The PDK used here is ASAP7 with modified .lib files: the timing, capacitance and power values were changed, while the .lef, .gds and wire RC files are unchanged. All results below are for the modified .lib, and differ from what the original PDK gives.

## config.mk

```make
export PLATFORM = asap7
export DESIGN_NAME = ram_fifo_ctrl_flat
export DESIGN_NICKNAME = d
export VERILOG_FILES = /design/src/rtl/ram_fifo_pkg.sv /design/src/rtl/ram_fifo_ctrl_if.sv /design/src/rtl/ram_fifo_ctrl_arbiter.sv /design/src/rtl/ram_fifo_ctrl.sv /design/src/flat_wrapper.sv
export SDC_FILE = /design/constraint.sdc
export NUM_CORES = 1
export LEC_CHECK = 0
export BC_NLDM_LIB_FILES = /design/modified/asap7sc7p5t_AO_RVT_FF_nldm_211120.lib /design/modified/asap7sc7p5t_INVBUF_RVT_FF_nldm_220122.lib /design/modified/asap7sc7p5t_OA_RVT_FF_nldm_211120.lib /design/modified/asap7sc7p5t_SIMPLE_RVT_FF_nldm_211120.lib /design/modified/asap7sc7p5t_SEQ_RVT_FF_nldm_220123.lib
export BUFFER_PORTS_ARGS = -buffer_cell BUFx2_ASAP7_75t_R
export CAP_MARGIN = 20
export CORE_MARGIN = 0.5
export CORE_UTILIZATION = 50
export CORNER = BC
export CTS_CLUSTER_DIAMETER = 8
export CTS_CLUSTER_SIZE = 10
export DETAILED_ROUTE_END_ITERATION = 16
export HOLD_SLACK_MARGIN = 8.0
export PLACE_DENSITY = 0.78
export SYNTH_ARGS = -nofsm -noshare
export SYNTH_HDL_FRONTEND = slang
export SYNTH_SLANG_ARGS = --single-unit
```

## constraint.sdc

```tcl
# times in ps, capacitances in fF
create_clock -name clk -period 350 [get_ports clk]
set_clock_uncertainty 10 [all_clocks]
set_input_delay 70 -clock clk [delete_from_list [all_inputs] [get_ports clk]]
set_output_delay 70 -clock clk [all_outputs]
set_load 1 [all_outputs]
```

## src/rtl/ram_fifo_pkg.sv

```systemverilog
// Shared defaults and type definitions for the single-port-RAM FIFO controller.
// Imported by the interface, the arbiter and the top.
package ram_fifo_pkg;

    localparam int DEF_ADDR_W = 8;
    localparam int DEF_DATA_W = 8;
    localparam int DEF_DEPTH  = 1 << DEF_ADDR_W;

    // Which side wins when push and pop are both eligible in the same cycle.
    typedef enum logic {
        PRIO_POP  = 1'b0,
        PRIO_PUSH = 1'b1
    } prio_e;

    typedef struct packed {
        logic push;
        logic pop;
    } grant_t;

endpackage

```

## src/rtl/ram_fifo_ctrl_if.sv

```systemverilog
// Producer/consumer handshake bundle of the FIFO controller.
// The master side is the producer/consumer environment; the slave side is the FIFO.
interface ram_fifo_ctrl_if
    import ram_fifo_pkg::*;
#(
    parameter int DATA_W = DEF_DATA_W
) ();

    logic              push_valid;
    logic [DATA_W-1:0] push_data;
    logic              push_ready;
    logic              pop_req;
    logic              pop_ready;
    logic              pop_valid;
    logic [DATA_W-1:0] pop_data;

    modport master (
        output push_valid, push_data, pop_req,
        input  push_ready, pop_ready, pop_valid, pop_data
    );

    modport slave (
        input  push_valid, push_data, pop_req,
        output push_ready, pop_ready, pop_valid, pop_data
    );

endinterface

```

## src/rtl/ram_fifo_ctrl_arbiter.sv

```systemverilog
// Grants at most one side per cycle to the single RAM port.
// A contested cycle goes to the side named by prio, and prio then flips.
module fifo_arbiter
    import ram_fifo_pkg::*;
(
    input  logic   clk,
    input  logic   reset,
    input  logic   i_push_elig,
    input  logic   i_pop_elig,
    output grant_t o_grant
);

    prio_e r_prio;
    prio_e w_prio_next;
    logic  w_contested;

    assign w_contested = i_push_elig & i_pop_elig;

    // NOTE: sequential state uses non-blocking (<=) so every register samples pre-edge values.
    always_ff @(posedge clk) begin
        if (reset) begin
            r_prio <= PRIO_POP;
        end else begin
            r_prio <= w_prio_next;
        end
    end

    // NOTE: assigning a default first in every always_comb path prevents latch inference.
    always_comb begin
        w_prio_next = r_prio;
        if (w_contested) begin
            w_prio_next = (r_prio == PRIO_POP) ? PRIO_PUSH : PRIO_POP;
        end
    end

    // Grants are held low during reset so no RAM access starts in a reset cycle.
    always_comb begin
        o_grant = '0;
        if (!reset) begin
            if (w_contested) begin
                o_grant.push = (r_prio == PRIO_PUSH);
                o_grant.pop  = (r_prio == PRIO_POP);
            end else begin
                o_grant.push = i_push_elig;
                o_grant.pop  = i_pop_elig;
            end
        end
    end

endmodule

```

## src/rtl/ram_fifo_ctrl.sv

```systemverilog
// FIFO controller over an external single-port RAM with registered read data.
// Holds the pointers, the occupancy count and the RAM port; arbitration lives in fifo_arbiter.
module ram_fifo_ctrl
    import ram_fifo_pkg::*;
#(
    parameter int ADDR_W = DEF_ADDR_W,
    parameter int DATA_W = DEF_DATA_W,
    parameter int DEPTH  = DEF_DEPTH
) (
    input  logic               clk,
    input  logic               reset,
    ram_fifo_ctrl_if.slave     fifo_if,
    output logic               full,
    output logic               empty,
    output logic [ADDR_W:0]    count,
    output logic [ADDR_W-1:0]  ram_addr,
    output logic [DATA_W-1:0]  ram_wr_data,
    output logic               ram_write_en,
    input  logic [DATA_W-1:0]  ram_rd_data
);

    localparam logic [ADDR_W:0]   DEPTH_CNT = (ADDR_W + 1)'(DEPTH);
    localparam logic [ADDR_W-1:0] LAST_PTR  = ADDR_W'(DEPTH - 1);

    logic [ADDR_W-1:0] r_wr_ptr;
    logic [ADDR_W-1:0] r_rd_ptr;
    logic [ADDR_W:0]   r_count;
    logic              r_pop_valid;

    logic   w_push_elig;
    logic   w_pop_elig;
    grant_t w_grant;

    // Full and empty come from the count only, so wrapped pointers never alias.
    assign full        = (r_count == DEPTH_CNT);
    assign empty       = (r_count == '0);
    assign count       = r_count;
    assign w_push_elig = fifo_if.push_valid & ~full;
    assign w_pop_elig  = fifo_if.pop_req & ~empty;

    fifo_arbiter u_arbiter (
        .clk         (clk),
        .reset       (reset),
        .i_push_elig (w_push_elig),
        .i_pop_elig  (w_pop_elig),
        .o_grant     (w_grant)
    );

    assign fifo_if.push_ready = w_grant.push;
    assign fifo_if.pop_ready  = w_grant.pop;
    assign fifo_if.pop_valid  = r_pop_valid;
    assign fifo_if.pop_data   = ram_rd_data;

    assign ram_write_en = w_grant.push;
    assign ram_addr     = w_grant.push ? r_wr_ptr : r_rd_ptr;
    assign ram_wr_data  = fifo_if.push_data;

    // NOTE: only control state is reset; RAM contents are external and stay as they were.
    always_ff @(posedge clk) begin
        if (reset) begin
            r_wr_ptr    <= '0;
            r_rd_ptr    <= '0;
            r_count     <= '0;
            r_pop_valid <= 1'b0;
        end else begin
            r_pop_valid <= w_grant.pop;
            if (w_grant.push) begin
                r_wr_ptr <= (r_wr_ptr == LAST_PTR) ? '0 : r_wr_ptr + ADDR_W'(1);
                r_count  <= r_count + (ADDR_W + 1)'(1);
            end
            if (w_grant.pop) begin
                r_rd_ptr <= (r_rd_ptr == LAST_PTR) ? '0 : r_rd_ptr + ADDR_W'(1);
                r_count  <= r_count - (ADDR_W + 1)'(1);
            end
        end
    end

endmodule

```

## src/flat_wrapper.sv

```systemverilog
// flat-port wrapper written by rule: the top's interface ports become plain ports
module ram_fifo_ctrl_flat import ram_fifo_pkg::*;
#(
    parameter int ADDR_W = DEF_ADDR_W,
    parameter int DATA_W = DEF_DATA_W,
    parameter int DEPTH  = DEF_DEPTH
)
  (clk, reset, full, empty, count, ram_addr, ram_wr_data, ram_write_en, ram_rd_data, fifo_if_push_valid, fifo_if_push_data, fifo_if_pop_req, fifo_if_push_ready, fifo_if_pop_ready, fifo_if_pop_valid, fifo_if_pop_data);
  ram_fifo_ctrl_if #(.DATA_W(DATA_W)) fifo_if_i ();
  input  logic clk;
  input  logic reset;
  output logic full;
  output logic empty;
  output logic [ADDR_W:0] count;
  output logic [ADDR_W-1:0] ram_addr;
  output logic [DATA_W-1:0] ram_wr_data;
  output logic ram_write_en;
  input  logic [DATA_W-1:0] ram_rd_data;
  input wire logic [$bits(fifo_if_i.push_valid)-1:0] fifo_if_push_valid;
  input wire logic [$bits(fifo_if_i.push_data)-1:0] fifo_if_push_data;
  input wire logic [$bits(fifo_if_i.pop_req)-1:0] fifo_if_pop_req;
  output wire logic [$bits(fifo_if_i.push_ready)-1:0] fifo_if_push_ready;
  output wire logic [$bits(fifo_if_i.pop_ready)-1:0] fifo_if_pop_ready;
  output wire logic [$bits(fifo_if_i.pop_valid)-1:0] fifo_if_pop_valid;
  output wire logic [$bits(fifo_if_i.pop_data)-1:0] fifo_if_pop_data;
  assign fifo_if_i.push_valid = fifo_if_push_valid;
  assign fifo_if_i.push_data = fifo_if_push_data;
  assign fifo_if_i.pop_req = fifo_if_pop_req;
  assign fifo_if_push_ready = fifo_if_i.push_ready;
  assign fifo_if_pop_ready = fifo_if_i.pop_ready;
  assign fifo_if_pop_valid = fifo_if_i.pop_valid;
  assign fifo_if_pop_data = fifo_if_i.pop_data;
  ram_fifo_ctrl #(.ADDR_W(ADDR_W), .DATA_W(DATA_W), .DEPTH(DEPTH)) u_core (.clk(clk), .reset(reset), .fifo_if(fifo_if_i), .full(full), .empty(empty), .count(count), .ram_addr(ram_addr), .ram_wr_data(ram_wr_data), .ram_write_en(ram_write_en), .ram_rd_data(ram_rd_data));
endmodule
```

## asap7_excerpts/config.mk

```make
# Excerpt of asap7/config.mk
# The design's config.mk overrides what is set with ?=.
export DONT_USE_CELLS          = *x1p*_ASAP7* *xp*_ASAP7*
export DONT_USE_CELLS          += SDF* ICG*
export IO_PLACER_H             ?= M4
export IO_PLACER_V             ?= M5
export PLACE_DENSITY ?= 0.60
export MIN_ROUTING_LAYER       ?= M2
export MIN_CLK_ROUTING_LAYER   ?= M4
export MAX_ROUTING_LAYER       ?= M7
```

## asap7_excerpts/tech.lef

```lef
# Excerpt of asap7/lef/asap7_tech_1x_201209.lef
LAYER M2
  TYPE ROUTING ;
  DIRECTION HORIZONTAL ;
  WIDTH 0.018 ;
  PITCH 0.045 0.036 ;
END M2
LAYER M3
  TYPE ROUTING ;
  DIRECTION VERTICAL ;
  PITCH 0.036 ;
  WIDTH 0.018 ;
END M3
LAYER M4
  TYPE ROUTING ;
  DIRECTION HORIZONTAL ;
  PITCH 0.048 ;
  WIDTH 0.024 ;
END M4
LAYER M5
  TYPE ROUTING ;
  DIRECTION VERTICAL ;
  PITCH 0.048 ;
  WIDTH 0.024 ;
END M5
LAYER M6
  TYPE ROUTING ;
  DIRECTION HORIZONTAL ;
  PITCH 0.064 ;
  WIDTH 0.032 ;
END M6
LAYER M7
  TYPE ROUTING ;
  DIRECTION VERTICAL ;
  PITCH 0.064 ;
  WIDTH 0.032 ;
  TYPE ROUTING ;
  DIRECTION VERTICAL ;
END M7
# Excerpt of asap7/lef/asap7sc7p5t_28_R_1x_220121a.lef
SITE asap7sc7p5t
  CLASS CORE ;
  SIZE 0.054 BY 0.270 ;
END asap7sc7p5t
```

## asap7_excerpts/setRC.tcl

```tcl
# Excerpt of asap7/setRC.tcl
# Resistance in kohm and capacitance in fF, per um of wire. Final timing uses extracted values instead.
set_layer_rc -layer M2 -resistance 4.62311E-02 -capacitance 1.84542E-01
set_layer_rc -layer M3 -resistance 3.63251E-02 -capacitance 1.53955E-01
set_layer_rc -layer M4 -resistance 2.03083E-02 -capacitance 1.89434E-01
set_layer_rc -layer M5 -resistance 1.93005E-02 -capacitance 1.71593E-01
set_layer_rc -layer M6 -resistance 1.18619E-02 -capacitance 1.76146E-01
set_layer_rc -layer M7 -resistance 1.25311E-02 -capacitance 1.47030E-01
set_wire_rc -signal -resistance 3.23151E-02 -capacitance 1.73323E-01
set_wire_rc -clock -resistance 5.13971E-02 -capacitance 1.44549E-01
```

## asap7_excerpts/modified/cells.lib

```liberty
/* Modified .lib (not the original ASAP7 values) */
/* Excerpt of the modified library that the flow read. It holds, for a selection of cell families,
   the type with the most instances after synthesis of the first run. Some cells of the worst setup
   path after synthesis of the first run are included. Delay tables are given for some arcs of that
   path, cut to the rows and columns near its slews and loads. Where several tables fit an arc's
   edges, the slowest sets its delay; tables that set no delay on this path are left out. Further
   tables are examples, with their first few index points only. Units and nominal conditions, the
   same in each file, are given once. Everything else is left out. */
/* /design/modified/asap7sc7p5t_AO_RVT_FF_nldm_211120.lib (modified) */
library (asap7sc7p5t_AO_RVT_FF_nldm_211120) {
  delay_model : table_lookup;
  capacitive_load_unit (1,ff);
  leakage_power_unit : "1pW";
  time_unit : "1ps";
  voltage_unit : "1V";
  input_threshold_pct_fall : 50;
  input_threshold_pct_rise : 50;
  nom_voltage : 0.77;
  output_threshold_pct_fall : 50;
  output_threshold_pct_rise : 50;
  slew_lower_threshold_pct_fall : 10;
  slew_lower_threshold_pct_rise : 10;
  slew_upper_threshold_pct_fall : 90;
  slew_upper_threshold_pct_rise : 90;
  lu_table_template (delay_template_7x7_x1) {
    variable_1 : input_net_transition;
    variable_2 : total_output_net_capacitance;
  }
  cell (AO21x1_ASAP7_75t_R) {
    area : 0.08748;
    leakage_power () {
      value : 68.8927;
    }
    pin (Y) {
      direction : output;
      function : "(A1 * A2) + (B)";
      max_capacitance : 46.08;
    }
    pin (A1) {
      direction : input;
      capacitance : 0.533207;
      rise_capacitance : 0.533207;
      fall_capacitance : 0.525973;
    }
    pin (A2) {
      direction : input;
      capacitance : 0.545389;
      rise_capacitance : 0.545389;
      fall_capacitance : 0.545241;
    }
    pin (B) {
      direction : input;
      capacitance : 0.545638;
      rise_capacitance : 0.539063;
      fall_capacitance : 0.545638;
    }
  }
  cell (AOI21x1_ASAP7_75t_R) {
    area : 0.11664;
    pin (Y) {
      direction : output;
      function : "(!A1 * !B) + (!A2 * !B)";
      max_capacitance : 23.04;
      timing () {
        related_pin : "B";
        timing_sense : negative_unate;
        timing_type : combinational;
        when : "(A1 * !A2)";
        cell_fall (delay_template_7x7_x1) {
          index_1 ("5, 10, 20");
          index_2 ("1.44, 2.88, 5.76");
          values ( \
            "5.57137, 7.86068, 12.1917", \
            "6.90374, 9.17175, 13.5748", \
            "8.74948, 11.6162, 16.2188" \
          );
        }
      }
    }
    pin (A1) {
      direction : input;
      capacitance : 1.06622;
      rise_capacitance : 1.05202;
      fall_capacitance : 1.06622;
    }
    pin (A2) {
      direction : input;
      capacitance : 0.937202;
      rise_capacitance : 0.936402;
      fall_capacitance : 0.937202;
    }
    pin (B) {
      direction : input;
      capacitance : 1.06779;
      rise_capacitance : 1.06779;
      fall_capacitance : 1.06565;
    }
  }
}
/* /design/modified/asap7sc7p5t_INVBUF_RVT_FF_nldm_220122.lib (modified) */
library (asap7sc7p5t_INVBUF_RVT_FF_nldm_211120) {
  lu_table_template (delay_template_7x7_x1) {
    variable_1 : input_net_transition;
    variable_2 : total_output_net_capacitance;
  }
  power_lut_template (power_template_7x7_x1) {
    variable_1 : input_transition_time;
    variable_2 : total_output_net_capacitance;
  }
  cell (BUFx2_ASAP7_75t_R) {
    area : 0.0729;
    leakage_power () {
      value : 92.1973;
    }
    pin (Y) {
      direction : output;
      function : "A";
      max_capacitance : 92.16;
      timing () {
        related_pin : "A";
        timing_sense : positive_unate;
        timing_type : combinational;
        cell_rise (delay_template_7x7_x1) {
          index_1 ("5, 10");
          index_2 ("1.44, 2.88, 5.76");
          values ( \
            "9.11143, 10.7535, 13.6653", \
            "10.2062, 11.8441, 14.7577" \
          );
        }
      }
      internal_power () {
        related_pin : "A";
        rise_power (power_template_7x7_x1) {
          index_1 ("5, 10");
          index_2 ("1.44, 2.88");
          values ( \
            "0.225307, 0.235589", \
            "0.218563, 0.227516" \
          );
        }
      }
    }
    pin (A) {
      direction : input;
      capacitance : 0.698221;
      rise_capacitance : 0.698221;
      fall_capacitance : 0.697814;
    }
  }
  cell (INVx1_ASAP7_75t_R) {
    area : 0.04374;
    leakage_power () {
      value : 37.8348;
    }
    pin (Y) {
      direction : output;
      function : "!A";
      max_capacitance : 46.08;
      timing () {
        related_pin : "A";
        timing_sense : negative_unate;
        timing_type : combinational;
        cell_rise (delay_template_7x7_x1) {
          index_1 ("5, 10, 20, 40");
          index_2 ("2.88, 5.76, 11.52, 23.04");
          values ( \
            "6.34439, 10.7293, 19.4944, 37.0097", \
            "7.30116, 11.7089, 20.4563, 37.9211", \
            "9.32309, 13.7332, 22.4528, 39.8769", \
            "12.4356, 17.753, 26.6108, 44.1045" \
          );
        }
      }
    }
    pin (A) {
      direction : input;
      capacitance : 0.69739;
      rise_capacitance : 0.697352;
      fall_capacitance : 0.69739;
    }
  }
}
/* /design/modified/asap7sc7p5t_OA_RVT_FF_nldm_211120.lib (modified) */
library (asap7sc7p5t_OA_RVT_FF_nldm_211120) {
  lu_table_template (delay_template_7x7_x1) {
    variable_1 : input_net_transition;
    variable_2 : total_output_net_capacitance;
  }
  cell (OA21x2_ASAP7_75t_R) {
    area : 0.10206;
    leakage_power () {
      value : 118.393;
    }
    pin (Y) {
      direction : output;
      function : "(A1 * B) + (A2 * B)";
      max_capacitance : 92.16;
      timing () {
        related_pin : "A1";
        timing_sense : positive_unate;
        timing_type : combinational;
        cell_rise (delay_template_7x7_x1) {
          index_1 ("5, 10");
          index_2 ("1.44, 2.88, 5.76");
          values ( \
            "8.52125, 9.89998, 12.2616", \
            "9.31748, 10.6965, 13.0563" \
          );
        }
      }
    }
    pin (A1) {
      direction : input;
      capacitance : 0.581256;
      rise_capacitance : 0.573513;
      fall_capacitance : 0.581256;
    }
    pin (A2) {
      direction : input;
      capacitance : 0.609581;
      rise_capacitance : 0.609581;
      fall_capacitance : 0.609516;
    }
    pin (B) {
      direction : input;
      capacitance : 0.598142;
      rise_capacitance : 0.598142;
      fall_capacitance : 0.591497;
    }
  }
}
/* /design/modified/asap7sc7p5t_SIMPLE_RVT_FF_nldm_211120.lib (modified) */
library (asap7sc7p5t_SIMPLE_RVT_FF_nldm_250407) {
  lu_table_template (delay_template_7x7) {
    variable_1 : input_net_transition;
    variable_2 : total_output_net_capacitance;
  }
  power_lut_template (power_template_7x7) {
    variable_1 : input_transition_time;
    variable_2 : total_output_net_capacitance;
  }
  cell (AND2x2_ASAP7_75t_R) {
    area : 0.08748;
    cell_leakage_power : 84.9922;
    leakage_power () {
      value : 84.9922;
    }
    pin (Y) {
      direction : output;
      function : "(A * B)";
      max_capacitance : 92.16;
    }
    pin (A) {
      direction : input;
      capacitance : 0.63339;
      rise_capacitance : 0.63339;
      fall_capacitance : 0.620744;
    }
    pin (B) {
      direction : input;
      capacitance : 0.646252;
      rise_capacitance : 0.645276;
      fall_capacitance : 0.646252;
    }
  }
  cell (AND5x1_ASAP7_75t_R) {
    area : 0.11664;
    pin (Y) {
      direction : output;
      function : "(A * B * C * D * E)";
      max_capacitance : 368.64;
      timing () {
        related_pin : "C";
        timing_sense : positive_unate;
        timing_type : combinational;
        cell_rise (delay_template_7x7) {
          index_1 ("5, 10, 20");
          index_2 ("5.76, 11.52");
          values ( \
            "28.5731, 39.3933", \
            "29.1578, 39.9838", \
            "30.2194, 41.0404" \
          );
        }
      }
    }
    pin (A) {
      direction : input;
      capacitance : 0.633675;
      rise_capacitance : 0.631584;
      fall_capacitance : 0.633675;
    }
    pin (B) {
      direction : input;
      capacitance : 0.583564;
      rise_capacitance : 0.583564;
      fall_capacitance : 0.572217;
    }
    pin (C) {
      direction : input;
      capacitance : 0.581981;
      rise_capacitance : 0.581981;
      fall_capacitance : 0.569623;
    }
    pin (D) {
      direction : input;
      capacitance : 0.58162;
      rise_capacitance : 0.58162;
      fall_capacitance : 0.568585;
    }
    pin (E) {
      direction : input;
      capacitance : 0.627654;
      rise_capacitance : 0.627654;
      fall_capacitance : 0.613645;
    }
  }
  cell (FAx1_ASAP7_75t_R) {
    area : 0.20412;
    cell_leakage_power : 119.253;
    leakage_power () {
      value : 119.253;
    }
    pin (CON) {
      direction : output;
      function : "(!A * !B) + (!A * !CI) + (!B * !CI)";
      max_capacitance : 46.08;
      timing () {
        related_pin : "A";
        timing_sense : negative_unate;
        timing_type : combinational;
        when : "(!B * CI)";
        cell_fall (delay_template_7x7) {
          index_1 ("20, 40");
          index_2 ("2.88, 5.76");
          values ( \
            "14.9233, 22.4454", \
            "17.3078, 24.9904" \
          );
        }
      }
    }
    pin (SN) {
      direction : output;
      function : "(A * B * !CI) + (A * !B * CI) + (!A * B * CI) + (!A * !B * !CI)";
      max_capacitance : 46.08;
    }
    pin (A) {
      direction : input;
      capacitance : 2.63583;
      rise_capacitance : 2.63583;
      fall_capacitance : 2.63341;
    }
    pin (B) {
      direction : input;
      capacitance : 2.89215;
      rise_capacitance : 2.88794;
      fall_capacitance : 2.89215;
    }
    pin (CI) {
      direction : input;
      capacitance : 2.13016;
      rise_capacitance : 2.12726;
      fall_capacitance : 2.13016;
    }
  }
  cell (NAND2x1_ASAP7_75t_R) {
    area : 0.08748;
    cell_leakage_power : 59.1485;
    leakage_power () {
      value : 59.1485;
    }
    pin (Y) {
      direction : output;
      function : "(!A) + (!B)";
      max_capacitance : 46.08;
      timing () {
        related_pin : "A";
        timing_sense : negative_unate;
        timing_type : combinational;
        cell_rise (delay_template_7x7) {
          index_1 ("5, 10");
          index_2 ("0.72, 1.44, 2.88");
          values ( \
            "4.42032, 5.5616, 7.7801", \
            "5.35457, 6.50267, 8.73628" \
          );
        }
      }
    }
    pin (A) {
      direction : input;
      capacitance : 1.33794;
      rise_capacitance : 1.33794;
      fall_capacitance : 1.29618;
    }
    pin (B) {
      direction : input;
      capacitance : 1.33988;
      rise_capacitance : 1.33789;
      fall_capacitance : 1.33988;
    }
  }
  cell (NOR3x1_ASAP7_75t_R) {
    area : 0.16038;
    cell_leakage_power : 43.1532;
    leakage_power () {
      value : 43.1532;
    }
    pin (Y) {
      direction : output;
      function : "(!A * !B * !C)";
      max_capacitance : 46.08;
      timing () {
        related_pin : "A";
        timing_sense : negative_unate;
        timing_type : combinational;
        cell_rise (delay_template_7x7) {
          index_1 ("5, 10, 20");
          index_2 ("0.72, 1.44");
          values ( \
            "5.56673, 7.27947", \
            "6.69733, 8.43301", \
            "8.12573, 10.4105" \
          );
        }
      }
    }
    pin (A) {
      direction : input;
      capacitance : 1.5644;
      rise_capacitance : 1.5644;
      fall_capacitance : 1.55927;
    }
    pin (B) {
      direction : input;
      capacitance : 1.52217;
      rise_capacitance : 1.46847;
      fall_capacitance : 1.52217;
    }
    pin (C) {
      direction : input;
      capacitance : 1.47935;
      rise_capacitance : 1.4198;
      fall_capacitance : 1.47935;
    }
  }
  cell (OR3x1_ASAP7_75t_R) {
    area : 0.08748;
    cell_leakage_power : 77.1751;
    leakage_power () {
      value : 77.1751;
    }
    pin (Y) {
      direction : output;
      function : "(A) + (B) + (C)";
      max_capacitance : 46.08;
      timing () {
        related_pin : "C";
        timing_sense : positive_unate;
        timing_type : combinational;
        cell_fall (delay_template_7x7) {
          index_1 ("20, 40");
          index_2 ("0.72, 1.44");
          values ( \
            "13.4011, 14.9337", \
            "14.9318, 16.5149" \
          );
        }
      }
    }
    pin (A) {
      direction : input;
      capacitance : 0.653695;
      rise_capacitance : 0.653695;
      fall_capacitance : 0.652467;
    }
    pin (B) {
      direction : input;
      capacitance : 0.613187;
      rise_capacitance : 0.60146;
      fall_capacitance : 0.613187;
    }
    pin (C) {
      direction : input;
      capacitance : 0.646268;
      rise_capacitance : 0.633163;
      fall_capacitance : 0.646268;
    }
  }
  cell (OR4x1_ASAP7_75t_R) {
    area : 0.10206;
    pin (Y) {
      direction : output;
      function : "(A) + (B) + (C) + (D)";
      max_capacitance : 46.08;
      timing () {
        related_pin : "D";
        timing_sense : positive_unate;
        timing_type : combinational;
        cell_fall (delay_template_7x7) {
          index_1 ("5, 10, 20");
          index_2 ("0.72, 1.44");
          values ( \
            "15.2864, 17.0131", \
            "15.7634, 17.4888", \
            "16.6672, 18.3973" \
          );
        }
      }
    }
    pin (A) {
      direction : input;
      capacitance : 0.65693;
      rise_capacitance : 0.65693;
      fall_capacitance : 0.65538;
    }
    pin (B) {
      direction : input;
      capacitance : 0.613645;
      rise_capacitance : 0.602144;
      fall_capacitance : 0.613645;
    }
    pin (C) {
      direction : input;
      capacitance : 0.612334;
      rise_capacitance : 0.599666;
      fall_capacitance : 0.612334;
    }
    pin (D) {
      direction : input;
      capacitance : 0.630443;
      rise_capacitance : 0.61667;
      fall_capacitance : 0.630443;
    }
  }
  cell (XNOR2x1_ASAP7_75t_R) {
    area : 0.17496;
    pin (Y) {
      direction : output;
      function : "(A * B) + (!A * !B)";
      max_capacitance : 46.08;
      timing () {
        related_pin : "A";
        timing_sense : positive_unate;
        timing_type : combinational;
        when : "B";
        cell_fall (delay_template_7x7) {
          index_1 ("5, 10, 20, 40");
          index_2 ("0.72, 1.44, 2.88");
          values ( \
            "12.479, 13.9585, 16.7254", \
            "13.9148, 15.4172, 18.2257", \
            "16.3463, 17.9246, 20.8122", \
            "20.0586, 21.6759, 24.6119" \
          );
        }
      }
    }
    pin (A) {
      direction : input;
      capacitance : 1.76528;
      rise_capacitance : 1.71841;
      fall_capacitance : 1.76528;
    }
    pin (B) {
      direction : input;
      capacitance : 1.7842;
      rise_capacitance : 1.7692;
      fall_capacitance : 1.7842;
    }
  }
  cell (XNOR2x2_ASAP7_75t_R) {
    area : 0.16038;
    cell_leakage_power : 217.655;
    leakage_power () {
      value : 217.655;
    }
    pin (Y) {
      direction : output;
      function : "(A * B) + (!A * !B)";
      max_capacitance : 92.16;
      internal_power () {
        related_pin : "B";
        rise_power (power_template_7x7) {
          index_1 ("5, 10, 20");
          index_2 ("1.44, 2.88, 5.76");
          values ( \
            "1.57595, 1.60082, 1.62193", \
            "1.56089, 1.58428, 1.60668", \
            "1.55177, 1.57562, 1.59823" \
          );
        }
      }
    }
    pin (A) {
      direction : input;
      capacitance : 1.13635;
      rise_capacitance : 1.12962;
      fall_capacitance : 1.13635;
    }
    pin (B) {
      direction : input;
      capacitance : 1.06506;
      rise_capacitance : 1.06506;
      fall_capacitance : 0.964128;
    }
  }
}
/* /design/modified/asap7sc7p5t_SEQ_RVT_FF_nldm_220123.lib (modified) */
library (asap7sc7p5t_SEQ_RVT_FF_nldm_220123) {
  lu_table_template (delay_template_7x7) {
    variable_1 : input_net_transition;
    variable_2 : total_output_net_capacitance;
  }
  power_lut_template (passive_power_template_7x1) {
    variable_1 : input_transition_time;
  }
  cell (DFFHQNx1_ASAP7_75t_R) {
    area : 0.2916;
    leakage_power () {
      value : 144.67;
    }
    pin (QN) {
      direction : output;
      function : "IQN";
      max_capacitance : 46.08;
      timing () {
        related_pin : "CLK";
        timing_sense : non_unate;
        timing_type : rising_edge;
        cell_rise (delay_template_7x7) {
          index_1 ("5, 10, 20");
          index_2 ("0.72, 1.44, 2.88");
          values ( \
            "28.6917, 31.5233, 36.153", \
            "30.0286, 32.8264, 37.4614", \
            "32.2079, 35.0412, 39.6701" \
          );
        }
      }
    }
    pin (CLK) {
      direction : input;
      capacitance : 0.642072;
      rise_capacitance : 0.636462;
      fall_capacitance : 0.642072;
      internal_power () {
        when : "(!D * !QN)";
        fall_power (passive_power_template_7x1) {
          index_1 ("5, 10, 20");
          values ( \
            "0.82483, 0.818172, 0.812246" \
          );
        }
      }
    }
    pin (D) {
      direction : input;
      capacitance : 0.76426;
      rise_capacitance : 0.76426;
      fall_capacitance : 0.761685;
    }
    ff (IQN,IQNN) {
      clocked_on : "CLK";
      next_state : "!D";
    }
  }
}
```

Results with the modified .lib:
-- Yosys cells after proc, flatten, opt, wreduce, memory -nomap -nowiden
Cells that the tools add are included.
- add/sub/neg operators: 4
- equality and inequality tests: 3
- mux-type cells: 8
- bitwise gates (word level): 6
- reduce and logical (&&, ||, !) cells: 2
- operator list (kind ; count):
    $mux W8 ; 3
    $mux W9 ; 2
    $add A8 B1 Y8 const B ; 2
    $eq A8 B8 Y1 const B ; 2
    $add A9 B1 Y9 const B ; 1
    $eq A9 B9 Y1 const B ; 1
    $logic_not A9 Y1 ; 1
    $sub A9 B1 Y9 const B ; 1
    $mux W2 ; 2
    $and A1 B1 Y1 ; 3
    $not A1 Y1 ; 3
    $reduce_bool A2 Y1 ; 1
    $mux W1 ; 1
- flip-flop bits (word level): 27
- logic and storage cells: 28

-- Depth between registers and ports, before layout
Gate-level depths: netlist of the first run.
- depth in word-level cells: 8
- gate-level depth with buffers: 12
- depth with buffers taken out: 11

-- Modules after synthesis
From an unflattened synthesis of the first run, not the netlist that was laid out.
- cell total of the unflattened synthesis: 198
- area total of the unflattened synthesis: 24.101 um^2
- by module, submodules not included (module ; instances ; cells an instance ; area an instance (um^2) ; sequential area each (um^2)):
    ram_fifo_ctrl ; 1 ; 190 ; 23.124 ; 7.582
    fifo_arbiter ; 1 ; 8 ; 0.977 ; 0.292

-- Least setup slack after synthesis of the first run
Ideal clock, no wire load.
- kind: in2reg
- start point: input reset
- end point: register u_core.r_count[8], in the netlist u_core.count[8]
- library setup time: 12.7 ps
- arrival time: 210.0 ps
- required time: 327.3 ps
- setup slack: 117.4 ps
- stages: 10
- path buffers: 0
- cell sequence: INVx1 AND5x1 AOI21x1 INVx1 FAx1 OR3x1 OR4x1 AO21x1 XNOR2x1 AOI22x1
- longest elaborated chain between the ends: 2
- RTL lines (item ; line ; source):
    start: declaration ; flat_wrapper.sv:11 ; input logic reset;
    $mux W2 * ; ram_fifo_ctrl_arbiter.sv:39 ; if (!reset) begin
    net fifo_if_pop_ready ; flat_wrapper.sv:23 ; output wire logic [$bits(fifo_if_i.pop_ready)-1:0] fifo_if_pop_ready;
    $mux W9 / $reduce_bool A2 Y1 (equally long branches) ; -- ;
    end signal: assignment ; ram_fifo_ctrl.sv:69 ; r_count <= r_count + (ADDR_W + 1)'(1);
    end signal: assignment ; ram_fifo_ctrl.sv:73 ; r_count <= r_count - (ADDR_W + 1)'(1);
    end: declaration ; ram_fifo_ctrl.sv:27 ; logic [ADDR_W:0] r_count;
The timed path passes the listed nets; every way through them passes the cells marked *.
A chain may end at the register's enable or synchronous reset.

-- Worst setup path in the final report of the first run
- start point: register u_core.r_count[5], in the netlist u_core.count[5]
- end point: output ram_addr[7]
- longest elaborated chain between the ends: 7
- RTL lines (item ; line ; source):
    $eq A9 B9 Y1 / $logic_not A9 Y1 (equally long branches) ; ram_fifo_ctrl.sv:35, ram_fifo_ctrl.sv:36 ;
    $not A1 Y1, on equally long branches ; ram_fifo_ctrl.sv:38, ram_fifo_ctrl.sv:39 ;
    $and A1 B1 Y1, on equally long branches ; ram_fifo_ctrl.sv:38, ram_fifo_ctrl.sv:39 ;
    $and A1 B1 Y1 ; ram_fifo_ctrl_arbiter.sv:17 ; assign w_contested = i_push_elig & i_pop_elig;
    $mux W2 * ; ram_fifo_ctrl_arbiter.sv:40 ; if (w_contested) begin
    $mux W2 * ; ram_fifo_ctrl_arbiter.sv:39 ;
    $mux W8 * ; ram_fifo_ctrl.sv:55 ; assign ram_addr = w_grant.push ? r_wr_ptr : r_rd_ptr;
    end: declaration ; flat_wrapper.sv:15 ; output logic [ADDR_W-1:0] ram_addr;
Every way passes the cells marked *; elsewhere a longest branch is shown, timed or not.

-- Use of the excerpt's cells after synthesis of the first run
- instances and area (cell type ; count ; total area (um^2)):
    DFFHQNx1 ; 27 ; 7.873
    BUFx2 ; 22 ; 1.604
    INVx1 ; 19 ; 0.831
    AND2x2 ; 16 ; 1.400
    NAND2x1 ; 12 ; 1.050
    AO21x1 ; 11 ; 0.962
    XNOR2x2 ; 10 ; 1.604
    AOI21x1 ; 10 ; 1.166
    OR3x1 ; 8 ; 0.700
    OR4x1 ; 5 ; 0.510
    XNOR2x1 ; 4 ; 0.700
    OA21x2 ; 4 ; 0.408
    FAx1 ; 1 ; 0.204
    NOR3x1 ; 1 ; 0.160
    AND5x1 ; 1 ; 0.117
    types not in the excerpt (13) ; 50 ; 5.686
    total ; 201 ; 24.976

-- Worst setup path after synthesis of the first run, arc by arc
Ideal clock, no wire load.
- kind: in2reg
- arrival at the input port: 70.0 ps
- arc by arc (cell type ; pins ; transitions ; slew at the input (ps) ; fanout ; load (fF) ; cell delay (ps) ; output arrival (ps)):
    INVx1 ; A -> Y ; fall -> rise ; 0.0 ; 5 ; 3.74 ; 6.7 ; 76.7
    AND5x1 ; C -> Y ; rise -> rise ; 13.5 ; 1 ; 1.07 ; 20.7 ; 97.4
    AOI21x1 ; B -> Y ; rise -> fall ; 9.7 ; 7 ; 4.50 ; 11.6 ; 109.0
    INVx1 ; A -> Y ; fall -> rise ; 20.8 ; 5 ; 6.11 ; 14.4 ; 123.4
    FAx1 ; A -> CON ; rise -> fall ; 22.7 ; 6 ; 4.11 ; 18.5 ; 141.9
    OR3x1 ; C -> Y ; fall -> fall ; 30.5 ; 2 ; 1.28 ; 15.4 ; 157.3
    OR4x1 ; D -> Y ; fall -> fall ; 7.2 ; 1 ; 0.55 ; 15.1 ; 172.4
    AO21x1 ; A2 -> Y ; fall -> fall ; 5.6 ; 1 ; 1.77 ; 14.2 ; 186.6
    XNOR2x1 ; A -> Y ; fall -> fall ; 10.3 ; 1 ; 1.15 ; 14.9 ; 201.5
    AOI22x1 ; A2 -> Y ; fall -> rise ; 10.3 ; 1 ; 0.76 ; 8.5 ; 210.0
- arrival time: 210.0 ps
- required time: 327.3 ps
- setup slack: 117.4 ps

Results with the modified .lib:
==> impl_results.md, run 1 <==
* Sequential share of the synthesized area at about a third
* Post-synthesis cell area at ~25 um2
* CTS buffer count at 3
* Post-route ant nets at 0
* Die area at between 60 and 70 um2
* Share of cells above drive strength 1 at between 30% and 40%
* # DRC at 0
* Postcts setup bufs at 0
* Rows at 26
* Sequential share of power at between 30% and 40%
* Synth unique cells at 28
* # nets final at between 200 and 250
* Yosys reg bits at 27
* Port buffer count at 26
* Crit-path max FO at 20
* Leak at about 17 nW
* Gpl congestion at between 0.5 and 0.6
* Wire length on M4 at 25 um
* Critical Path Max Stage Delay at around 57 ps
* Vias per cell at approximately 6.4
* Critical path class: reg -> out
* Synth-to-Final Area Change at 7.59%
* Required @ worst endpoint at between 200 and 300 ps
* Worst reg-to-reg setup slack at between 100 and 150 ps
* Clock power share at 9.0%
* Total negative slack at 0 ps
* Hold depth at 2
* Most frequent cell after synthesis: DFFHQNx1
* CP endpoint kind: output pin
* Peak supply drop at roughly 4100 uV
* Worst-skew pair later-pin latency at about 30 ps
* Vias at 1654
* Post-DP Area at ~27 um2
* WP data arrival at between 200 and 250 ps
* Synth top cells by count: DFFHQNx1 (27), BUFx2 (22), INVx1 (19), AND2x2 (16), AND3x1 (16)
* Leading area contributor after synthesis: DFFHQNx1
* Crit path cell chain: AND5x2 -> AOI211x1 -> OR3x1 -> BUFx3 -> INVx1 -> AND2x2 -> AOI21x1 -> BUFx2
* Initial Util at 50.7%
* Reg2Reg Launch Point: u_core.count[5]
* GRT overflow at 0
* Mean Syn Cell Area at approximately 0.12 um2
* Finished Cell Area at between 20 and 30 um2
* RSZ-0062 raised after global routing: false
* Post-CTS resize count at 0
* Outcome: finished clean
* Slew at the pin closest to its max-slew limit at roughly 79 ps
* Startpoint of the worst hold path: u_core.r_wr_ptr[6]
* Gr usage total at under 10%
* Switching Share at approximately 36%
* CTS Sinks at 27
* Min-Delay Endpoint: u_core.r_wr_ptr[6]
* CTS H-tree lvls at 1
* Top post-synthesis cells by area: DFFHQNx1 (32%), BUFx2 (6.4%), XNOR2x2 (6.4%)
* Routed wire length at around 380 um
* Largest delay contributor family on the critical path: flip-flops
* I/O pins at 59
* Vias in the first global route at approximately 1600
* Ys async rst share at 0%
* Sw Pwr at approximately 0.00021 W
* Worst R2R Path Depth at 10
* Largest net degree at the start of global routing at 25
* P_int at approximately 0.00038 W
* Final Max Tran Viols at 0
* M2 WL at around 160 um
* Final Setup Violations at 0
* Slowest CP cell: DFFHQNx1
* Max Clk Rate at approximately 3.5 GHz
* First-pass GRT wire length at between 600 and 700 um
* M3 wire len at around 190 um
* Synth top area share at between 30% and 40%
* Hold Buf Count CTS at 0
* DR pass1 iterations at 2
* Reg2reg end: u_core.count[8]
* CTS tree: done
* Synth Net Count at 222
* Core ar. at between 40 and 50 um2
* Pwr Density at 22100 nW/um2
* DP Wirelength at around 280 um
* Worst Path Buf+Inv at 3
* Cells after synthesis at ~200
* Worst setup SP type: flip-flop
* Slew headroom at 75.4%
* Comb power frac at between 50% and 60%
* Clock buffer depth at 2
* Reg clk slew, reported paths at 28 ps
* Clock root cell: BUFx2
* Initial DRC count at 16
* Ys flop type: DFFHQNx1
* Crit path time final at ~290 ps
* Detailed-route wire length per cell at roughly 1.5 um
* Period utilisation layout at between 80% and 90%
* N_diodes at 0
* Final hold vios at 0
* Yosys warnings at 1
* Hold/Removal Path Class: reg -> reg
* Die width at between 8 and 9 um
* Die height at 8.07 um
* Max-cap violation count at 0
per-layer routing:
| layer | global-route usage (%) | vias to the layer above | part of all wire (%) |
|---|---|---|---|
| M7 | 0 | - | 0 |
| M6 | 0.975 | 0 | 0.26 |
| M5 | 1.99 | 18 | 3.4 |
| M4 | 2.02 | 27 | 6.5 |
| M3 | 15.2 | 65 | 48 |
| M2 | 16.4 | 878 | 41 |
| M1 | - | 666 | - |
kinds of logic (layout without fill, tap and decap cells):
kind of cell,Yosys count,in the layout,synth area share (%)
buffers and inverters,45,51,11.2
adders and majority gates,1,1,0.817
AOI/OAI and AO/OA,37,37,16.6
and+or+nand+nor,73,73,28.1
DFF,27,27,31.5
xor gates and xnor gates,18,18,11.8
power groups by stage:
stage | Sequential [W] | Clock, W | Combinational, W
after floorplan | 0.000206 | 0 | 0.000302
after global placement | 0.000222 | 0 | 0.000323
after detailed placement | 0.000222 | 0 | 0.000325
after CTS | 0.000217 | 0.0000550 | 0.000326
after global routing | 0.000220 | 0.0000578 | 0.000335
final | 0.000217 | 0.0000537 | 0.000324
worst register-to-register path, stage delays in order (launching register included):
cell and delay, ps:
DFFHQNx1 57, AND5x2 28, AND5x1 21, AOI21x1 8
INVx1 13, FAx1 22, OR3x1 16, OR4x1 15
AO21x1 14, XNOR2x1 15, AOI22x1 9
area by class of cell:
cell class | instances | area [um2]
clock buffer | 3 | 0.219
clock inverter | 1 | 0.0437
fill | 267 | 22.4
inverter | 19 | 0.831
multi-input combinational | 129 | 14.3
sequential | 27 | 7.87
tap | 52 | 1.52
timing repair buffer | 28 | 2.07
flip-flops by register name, summed over array words and instances (netlist names):
name,cells
u_core.count,9
u_core.r_rd_ptr,8
u_core.r_wr_ptr,8
u_core.fifo_if.pop_valid,1
u_core.u_arbiter.r_prio,1
worst max path at each step:
stage	start	end	slack [ps]	cells after the start
CTS	u_core.count[5]	ram_addr[7]	64	8
finish	u_core.count[5]	ram_addr[7]	62	8
global route	u_core.count[5]	ram_addr[7]	56	8
detailed placement	reset	ram_addr[7]	65	9
global placement	reset	ram_addr[5]	67	9
floorplan	reset	u_core.count[8]	117	10
cell usage in the layout, fill, tap and decap left out, types with 2 or more instances in the layout:
cell	Yosys	final
BUFx2	22	29
DFFHQNx1	27	27
INVx1	19	20
AND3x1	16	16
AND2x2	16	16
NAND2x1	12	12
AO21x1	11	11
AOI21x1	10	10
XNOR2x2	10	10
OR3x1	8	8
AND4x1	7	7
OR4x1	5	5
AOI22x1	5	5
XOR2x2	4	4
OR2x2	4	4
OA21x2	4	4
XNOR2x1	4	4
OAI21x1	3	3
OA211x2	2	2
BUFx3	4	2
through the flow:
stage / std cells / util, % / hold slack, ps / total power (W) / worst slack [ps]
floorplan: 201 / - / 24.2 / 0.000508 / 117
global placement: 255 / 54.0 / 26.1 / 0.000545 / 66.7
detailed placement: 255 / 54.0 / 26.5 / 0.000547 / 65.5
CTS: 259 / 54.5 / 27.1 / 0.000597 / 63.7
global route: 259 / 54.5 / 29.0 / 0.000613 / 55.7
finish: 259 / 54.5 / 27.5 / 0.000595 / 61.6
Note: power is estimated with default switching activity, not from simulation.
==> run 2, diff against run 1 <==
Settings changed: ABC_AREA set to 1, CORE_UTILIZATION 50 to 49.
Clock period 350 ps to 230 ps, I/O delays scaled along.
Results with the modified .lib:
==> impl_results.md, run 2 <==
* Hold/Removal Path Class: in -> reg
* Final cell count without fillers at 359 (+39%)
* Cells after synthesis at 280 (+39%)
* Detailed-route wire length per cell at 1.43 um (-3.6%)
* Crit path time final at around 220 ps
* Post-synthesis cell area at 30.0 um2 (+20%)
* Final setup margin at 6.22 ps (-55.4 ps)
* Synth unique cells at 26 (-7.1%)
* Crit path cell chain: NAND2x1 -> INVx1 -> NAND2x1 -> OA31x2 -> NAND2x1 -> AO21x2 -> BUFx3 -> OA21x2 -> BUFx2
* Mean Syn Cell Area at 0.107 um2 (-14%)
* Critical Path Max Stage Delay at 41 ps (-16 ps)
* Final Setup Violations at 0 (unchanged)
* Largest delay contributor family on the critical path: compound AO/OA/AOI/OAI gates
* Clock root cell: BUFx2
* Total power at 0.000616 W (+3.6%)
* CTS buffer count at 3 (unchanged)
* Yosys reg bits at 27 (unchanged)
* Die width at 8.82 um (+9.4%)
* Worst setup SP type: flip-flop
* Gpl congestion at 0.500 (-3.6%)
* Leading area contributor after synthesis: DFFHQNx1
* Core ar. at 58.8 um2 (+19%)
* Max reg flops at 9 (unchanged)
* WP data arrival at 168 ps (-41 ps)
* Grt M3 use at 18.5% (+3.3 points)
* Worst reg-to-reg setup slack at 33 ps (-79 ps)
* Gr usage total at 8.30% (+0.82 points)
* CTS H-tree lvls at 1 (unchanged)
* Period utilisation layout at a little under 100%
* Synth top area share at 26.3% (-5.3 points)
* Worst-skew pair later-pin latency at 29 ps (about the same)
* N_diodes at 0 (unchanged)
* CP endpoint kind: output pin
* CP dominant cell by count: NAND2x1
* Port buffer count at 26 (unchanged)
* M4 Use GR at 1.49% (-0.52 points)
* Synth top cells by count: INVx1 (57), NAND2x1 (51), DFFHQNx1 (27), OAI21x1 (24), AO21x1 (23)
* I/O pins at 59 (unchanged)
* Ys async rst share at 0% (unchanged)
* Commonest non-fill, non-tap cell in the layout: INVx1
* Total negative slack at 0 ps (unchanged)
* First-pass GRT wire length at 830 um (+28%)
* Vias in the first global route at 2013 (+29%)
* Slew at the pin closest to its max-slew limit at 39.8 ps (-39.0 ps)
* Pwr Density at 18300 nW/um2 (-17%)
* Pre-CTS setup slack at 23.0 ps (-42.5 ps)
* Slew headroom at 87.6% (+12 points)
* Max Clk Rate at around 4.5 GHz
* Initial DRC count at 23 (+7)
* Share of cells above drive strength 1 at 27.7% (-7.5 points)
* Vias at 2137 (+29%)
* # nets final at 325 (+42%)
* Sequential share of the synthesized area at 26.3% (-5.3 points)
* Min Hold Slack at 17.4 ps (-10.1 ps)
* DR pass1 iterations at 2 (unchanged)
* Die area at 77.8 um2 (+20%)
* Vias per cell at 5.95 (-6.8%)
* Cells after DPL at 344 (+35%)
* GRT overflow at 0 (unchanged)
* Peak supply drop at 3790 uV (-6.7%)
* Most Crowded Layer GR: M3
* Ys flop type: DFFHQNx1
* # DRC at 0 (unchanged)
* Final hold vios at 0 (unchanged)
* Synth-to-Final Area Change at 12.2%
* Wire length on M4 at 34 um (+36%)
* Worst Path Buf+Inv at 3 (unchanged)
* Critical path class: reg -> out
* Crit-path max FO at 11 (-45%)
* CTS Sinks at 27 (unchanged)
* Commonest non-fill, non-tap cells in the layout: INVx1 (57), NAND2x1 (50), BUFx2 (29), DFFHQNx1 (26), OAI21x1 (24)
* Leak at 20.3 nW (+20%)
* Initial Util at 51.0% (+0.33 points)
* Outcome: finished clean
* Reg clk slew, reported paths at 29 ps (about the same)
* Top post-synthesis cells by area: DFFHQNx1 (26%), NAND2x1 (15%), OAI21x1 (9.3%)
* Slowest CP cell: DFFHQNx1
* Synth Net Count at 301 (+36%)
* M2 WL at 195 um (+24%)
* Max-cap violation count at 0 (unchanged)
* Die height at 8.82 um (+9.4%)
* Largest net degree at the start of global routing at 18 (-28%)
* Final Max Tran Viols at 0 (unchanged)
* Hold Buf Count CTS at 0 (unchanged)
* Required @ worst endpoint at 174 ps (-96 ps)
* CTS tree: done
* DP Wirelength at 391 um (+39%)
* Yosys warnings at 1 (unchanged)
* Post-route ant nets at 0 (unchanged)
* Rows at 28 (+7.7%)
* Clock buffer depth at 2 (unchanged)
* M2 Track Usage GR at 17.5% (+1.0 points)
* Routed wire length at 513 um (+34%)
* M3 wire len at 264 um (+42%)
* Most frequent cell after synthesis: INVx1
-- run 2: changes by cell type after synthesis, moves of 10 or more --
| cell | delta |
|---|---|
| AO21x1 | +12 |
| XNOR2x2 | -10 |
| NAND2x1 | +39 |
| OAI21x1 | +21 |
| AND2x2 | -14 |
| INVx1 | +38 |
-- run 2: power breakdown --
part           internal (W)  switching [W]  leakage (nW)
logic              0.000128       0.000164          15.9
clock network     0.0000193      0.0000643         0.157
registers          0.000225      0.0000156          4.26
-- run 2: what timing repair did --
action / 4_1_cts / 5_1_grt
resized for setup: 6 / 3
endpoints found under the setup margin: 8 / 8
cloned: 1 / 1
setup buffers: 3 / 6
pin swaps: 1 / 9
-- run 2: cells by family (layout without fill, tap and decap cells) --
group           count (synthesis)  after routing  share of synthesized area [%]
xor+xnor                        7              7                           3.89
simple gates                   94             94                           30.9
buf+inv                        87            110                           15.4
compound gates                 64             64                           22.9
flops                          27             27                           26.3
fa+ha+maj                       1              1                          0.681
-- run 2: layer usage --
| metal | part of all wire [%] | up-vias |
|---|---|---|
| M4 | 6.6 | 42 |
| M6 | 0 | 0 |
| M5 | 3.5 | 4 |
| M1 | - | 897 |
| M2 | 38 | 1110 |
| M7 | 0 | - |
| M3 | 51 | 84 |
-- run 2: metrics by stage --
step	instance area, um2	util [%]
6_report	33.7	57.2
5_1_grt	33.7	57.2
4_1_cts	33.0	56.1
3_5_place_dp	32.3	54.9
3_3_place_gp	32.3	54.9
2_1_floorplan	30.0	-
-- run 2: path summary, 6_finish.rpt --
| kind | startpoint | end | cells after the start |
|---|---|---|---|
| worst min-delay path | reset | u_core.r_wr_ptr[7] | 2 |
| worst max-delay path | u_core.count[5] | ram_addr[7] | 9 |
| worst min register to register | u_core.r_wr_ptr[1] | u_core.r_wr_ptr[1] | 1 |
| worst max register to register | u_core.count[5] | u_core.count[6] | 16 |
-- run 2: final cells by class --
type	instances	area (um2)
flip-flops and latches	27	7.89
inverters	65	3.03
well taps	56	1.63
fillers	353	25.1
repair buffers	41	3.27
multi-input cells	166	17.6
clock buffers	3	0.219
clock inverters	1	0.0437
==> run 3, diff against run 2 <==
Settings changed: CELL_PAD_IN_SITES_DETAIL_PLACEMENT set to 0, CELL_PAD_IN_SITES_GLOBAL_PLACEMENT set to 2, CORE_UTILIZATION 49 to 35, PLACE_DENSITY 0.78 to unset, PLACE_DENSITY_LB_ADDON set to 0.1.
Clock period 230 ps to 286 ps, I/O delays scaled along.
Results with the modified .lib:
==> impl_results.md, run 3 (same netlist as run 2, synthesis figures left out) <==
* Postcts setup bufs at 0 (-3)
* Finished Cell Area at 32.7 um2 (-2.7%)
* Post-route ant nets at 0 (unchanged)
* Routed wire length at 557 um (+8.6%)
* Comb power frac at 44.1% (-3.3 points)
* Required @ worst endpoint at 219 ps (+45 ps)
* DP Wirelength at 434 um (+11%)
* Worst reg-to-reg setup slack at 66 ps (+34 ps)
* Min-Delay Endpoint: u_core.r_wr_ptr[1]
* Pwr Density at 14700 nW/um2 (-19%)
* Port buffer count at 26 (unchanged)
* Switching Share at 40.6% (+1.0 points)
* Worst setup SP type: flip-flop
* Reg2Reg Launch Point: u_core.count[2]
* Fillers at 491 (+39%)
* Gr usage total at 6.88% (-1.4 points)
* P_int at 0.000287 W (-23%)
* Final Setup Violations at 0 (unchanged)
* Period utilisation layout at 91.7%
* Max Clk Rate at 3.81 GHz
* CP endpoint kind: output pin
* # nets final at 312 (-4.0%)
* Crit path time final at around 260 ps
* Die width at 10.3 um (+16%)
* Commonest non-fill, non-tap cells in the layout: INVx1 (57), NAND2x1 (51), BUFx2 (29), DFFHQNx1 (27), OAI21x1 (24)
* Initial DRC count at 25 (+8.7%)
* RSZ-0062 raised after global routing: false
* Critical path class: reg -> out
* Total negative slack at 0 ps (unchanged)
* Hold/Removal Path Class: reg -> reg
* Post-DP Area at 32.4 um2 (+0.54%)
* # DRC at 0 (unchanged)
* Gpl congestion at 0.516 (+3.3%)
* WP data arrival at 195 ps (+27 ps)
* Slew headroom at 84.8% (-2.7 points)
* GRT overflow at 0 (unchanged)
* Detailed-route wire length per cell at 1.56 um (+8.9%)
* Share of cells above drive strength 1 at 23.4% (-4.3 points)
* Sequential share of power at 40.9% (+1.9 points)
* CTS Sinks at 27 (unchanged)
* Post-CTS resize count at 0 (-6)
* Vias in the first global route at 1944 (-3.4%)
* CTS H-tree lvls at 1 (unchanged)
* Final hold vios at 0 (unchanged)
* N_diodes at 0 (unchanged)
* Clock power share at 15.0% (+1.4 points)
* Max-cap violation count at 0 (unchanged)
* Die area at 105 um2 (+35%)
* Max reg flops at 9 (unchanged)
* Hold Buf Count CTS at 0 (unchanged)
* Core ar. at 84.3 um2 (+43%)
* CTS tree: done
* Clock root cell: BUFx2
* Clock buffer depth at 2 (unchanged)
* Worst Setup SP: u_core.count[2]
* DR pass1 iterations at 2 (unchanged)
* Final Max Tran Viols at 0 (unchanged)
* Die height at 10.3 um (+16%)
* I/O pins at 59 (unchanged)
* Vias per cell at 5.73 (-3.8%)
* Worst-skew pair later-pin latency at 31 ps (+2 ps)
* CTS buffer count at 3 (unchanged)
* Hold depth at 1 (-1)
* Reg2reg end: u_core.count[8]
* Vias at 2050 (-4.1%)
* First-pass GRT wire length at 902 um (+8.7%)
* Crit-path max FO at 22 (+11)
* Largest net degree at the start of global routing at 23 (+5)
* Startpoint of the worst hold path: u_core.r_wr_ptr[1]
* Synth-to-Final Area Change at 9.14%
* Rows at 34 (+21%)
* Leak at 18.8 nW (-7.6%)
* Worst R2R Path Depth at 17 (+1)
* Commonest non-fill, non-tap cell in the layout: INVx1
* Peak supply drop at 2510 uV (-34%)
* Outcome: finished clean
* Initial Util at 35.6% (-15 points)
* Slew at the pin closest to its max-slew limit at 48.5 ps (+8.76 ps)
* Reg clk slew, reported paths at 32 ps (+3 ps)
* Sw Pwr at 0.000196 W (-20%)
run 3: changes by cell type in the layout (fill, tap and decap cells not counted), sizes merged:
cell  previous run  this run
BUF             44        31
run 3: power by group through the flow:
| stage | registers (W) | clock network, W | logic, W |
|---|---|---|---|
| finish | 0.000197 | 0.0000724 | 0.000213 |
| global route | 0.000198 | 0.0000775 | 0.000224 |
| CTS | 0.000197 | 0.0000744 | 0.000216 |
| detailed placement | 0.000204 | 0 | 0.000215 |
| global placement | 0.000204 | 0 | 0.000216 |
| floorplan | 0.000202 | 0 | 0.000188 |
run 3: critical path, stage by stage, from the launching register on:
cell and delay [ps]:
DFFHQNx1 52, NAND2x2 13, INVx1 5, NAND2x1 6, OA31x2 13, NAND2x1 5, AO21x1 17, BUFx3 21
AO21x1 17, BUFx2 10
run 3: per-layer routing:
layer / GRT usage, % / wire length, um / up-vias
M4: 0.957 / 21 / 35
M5: 1.86 / 19 / 10
M7: 0 / 0 / -
M1: - / - / 871
M2: 15.5 / 237 / 1082
M3: 14.6 / 278 / 52
M6: 0.332 / 0 / 0
run 3: worst max-delay path by stage:
stage             endpoint  cells past startpoint
2_1_floorplan  ram_addr[0]                      7
3_3_place_gp   ram_addr[0]                      7
3_5_place_dp   ram_addr[0]                      9
4_1_cts        ram_addr[0]                      9
5_1_grt        ram_addr[0]                      9
6_report       ram_addr[0]                      9
run 3: cell type report:
| class | instances | area, um2 | share of cell area (%) |
|---|---|---|---|
| clock inverters | 1 | 0.0729 | 0.223 |
| clock buffers | 3 | 0.219 | 0.668 |
| well taps | 68 | 1.98 | 6.06 |
| inverters | 65 | 3.02 | 9.22 |
| flip-flops and latches | 27 | 7.87 | 24.1 |
| repair buffers | 28 | 2.07 | 6.33 |
| multi-input cells | 166 | 17.5 | 53.5 |
run 3: stage by stage:
step / hold slack, ps / power [W] / util [%] / worst slack, ps / std cells
after floorplan: 24.1 / 0.000390 / - / 68.3 / 280
after global placement: 26.7 / 0.000420 / 38.5 / 62.0 / 354
after detailed placement: 27.0 / 0.000419 / 38.5 / 59.8 / 354
after CTS: 27.7 / 0.000487 / 38.8 / 24.2 / 358
after global routing: 28.1 / 0.000500 / 38.8 / 14.6 / 358
final: 28.0 / 0.000483 / 38.8 / 23.6 / 358
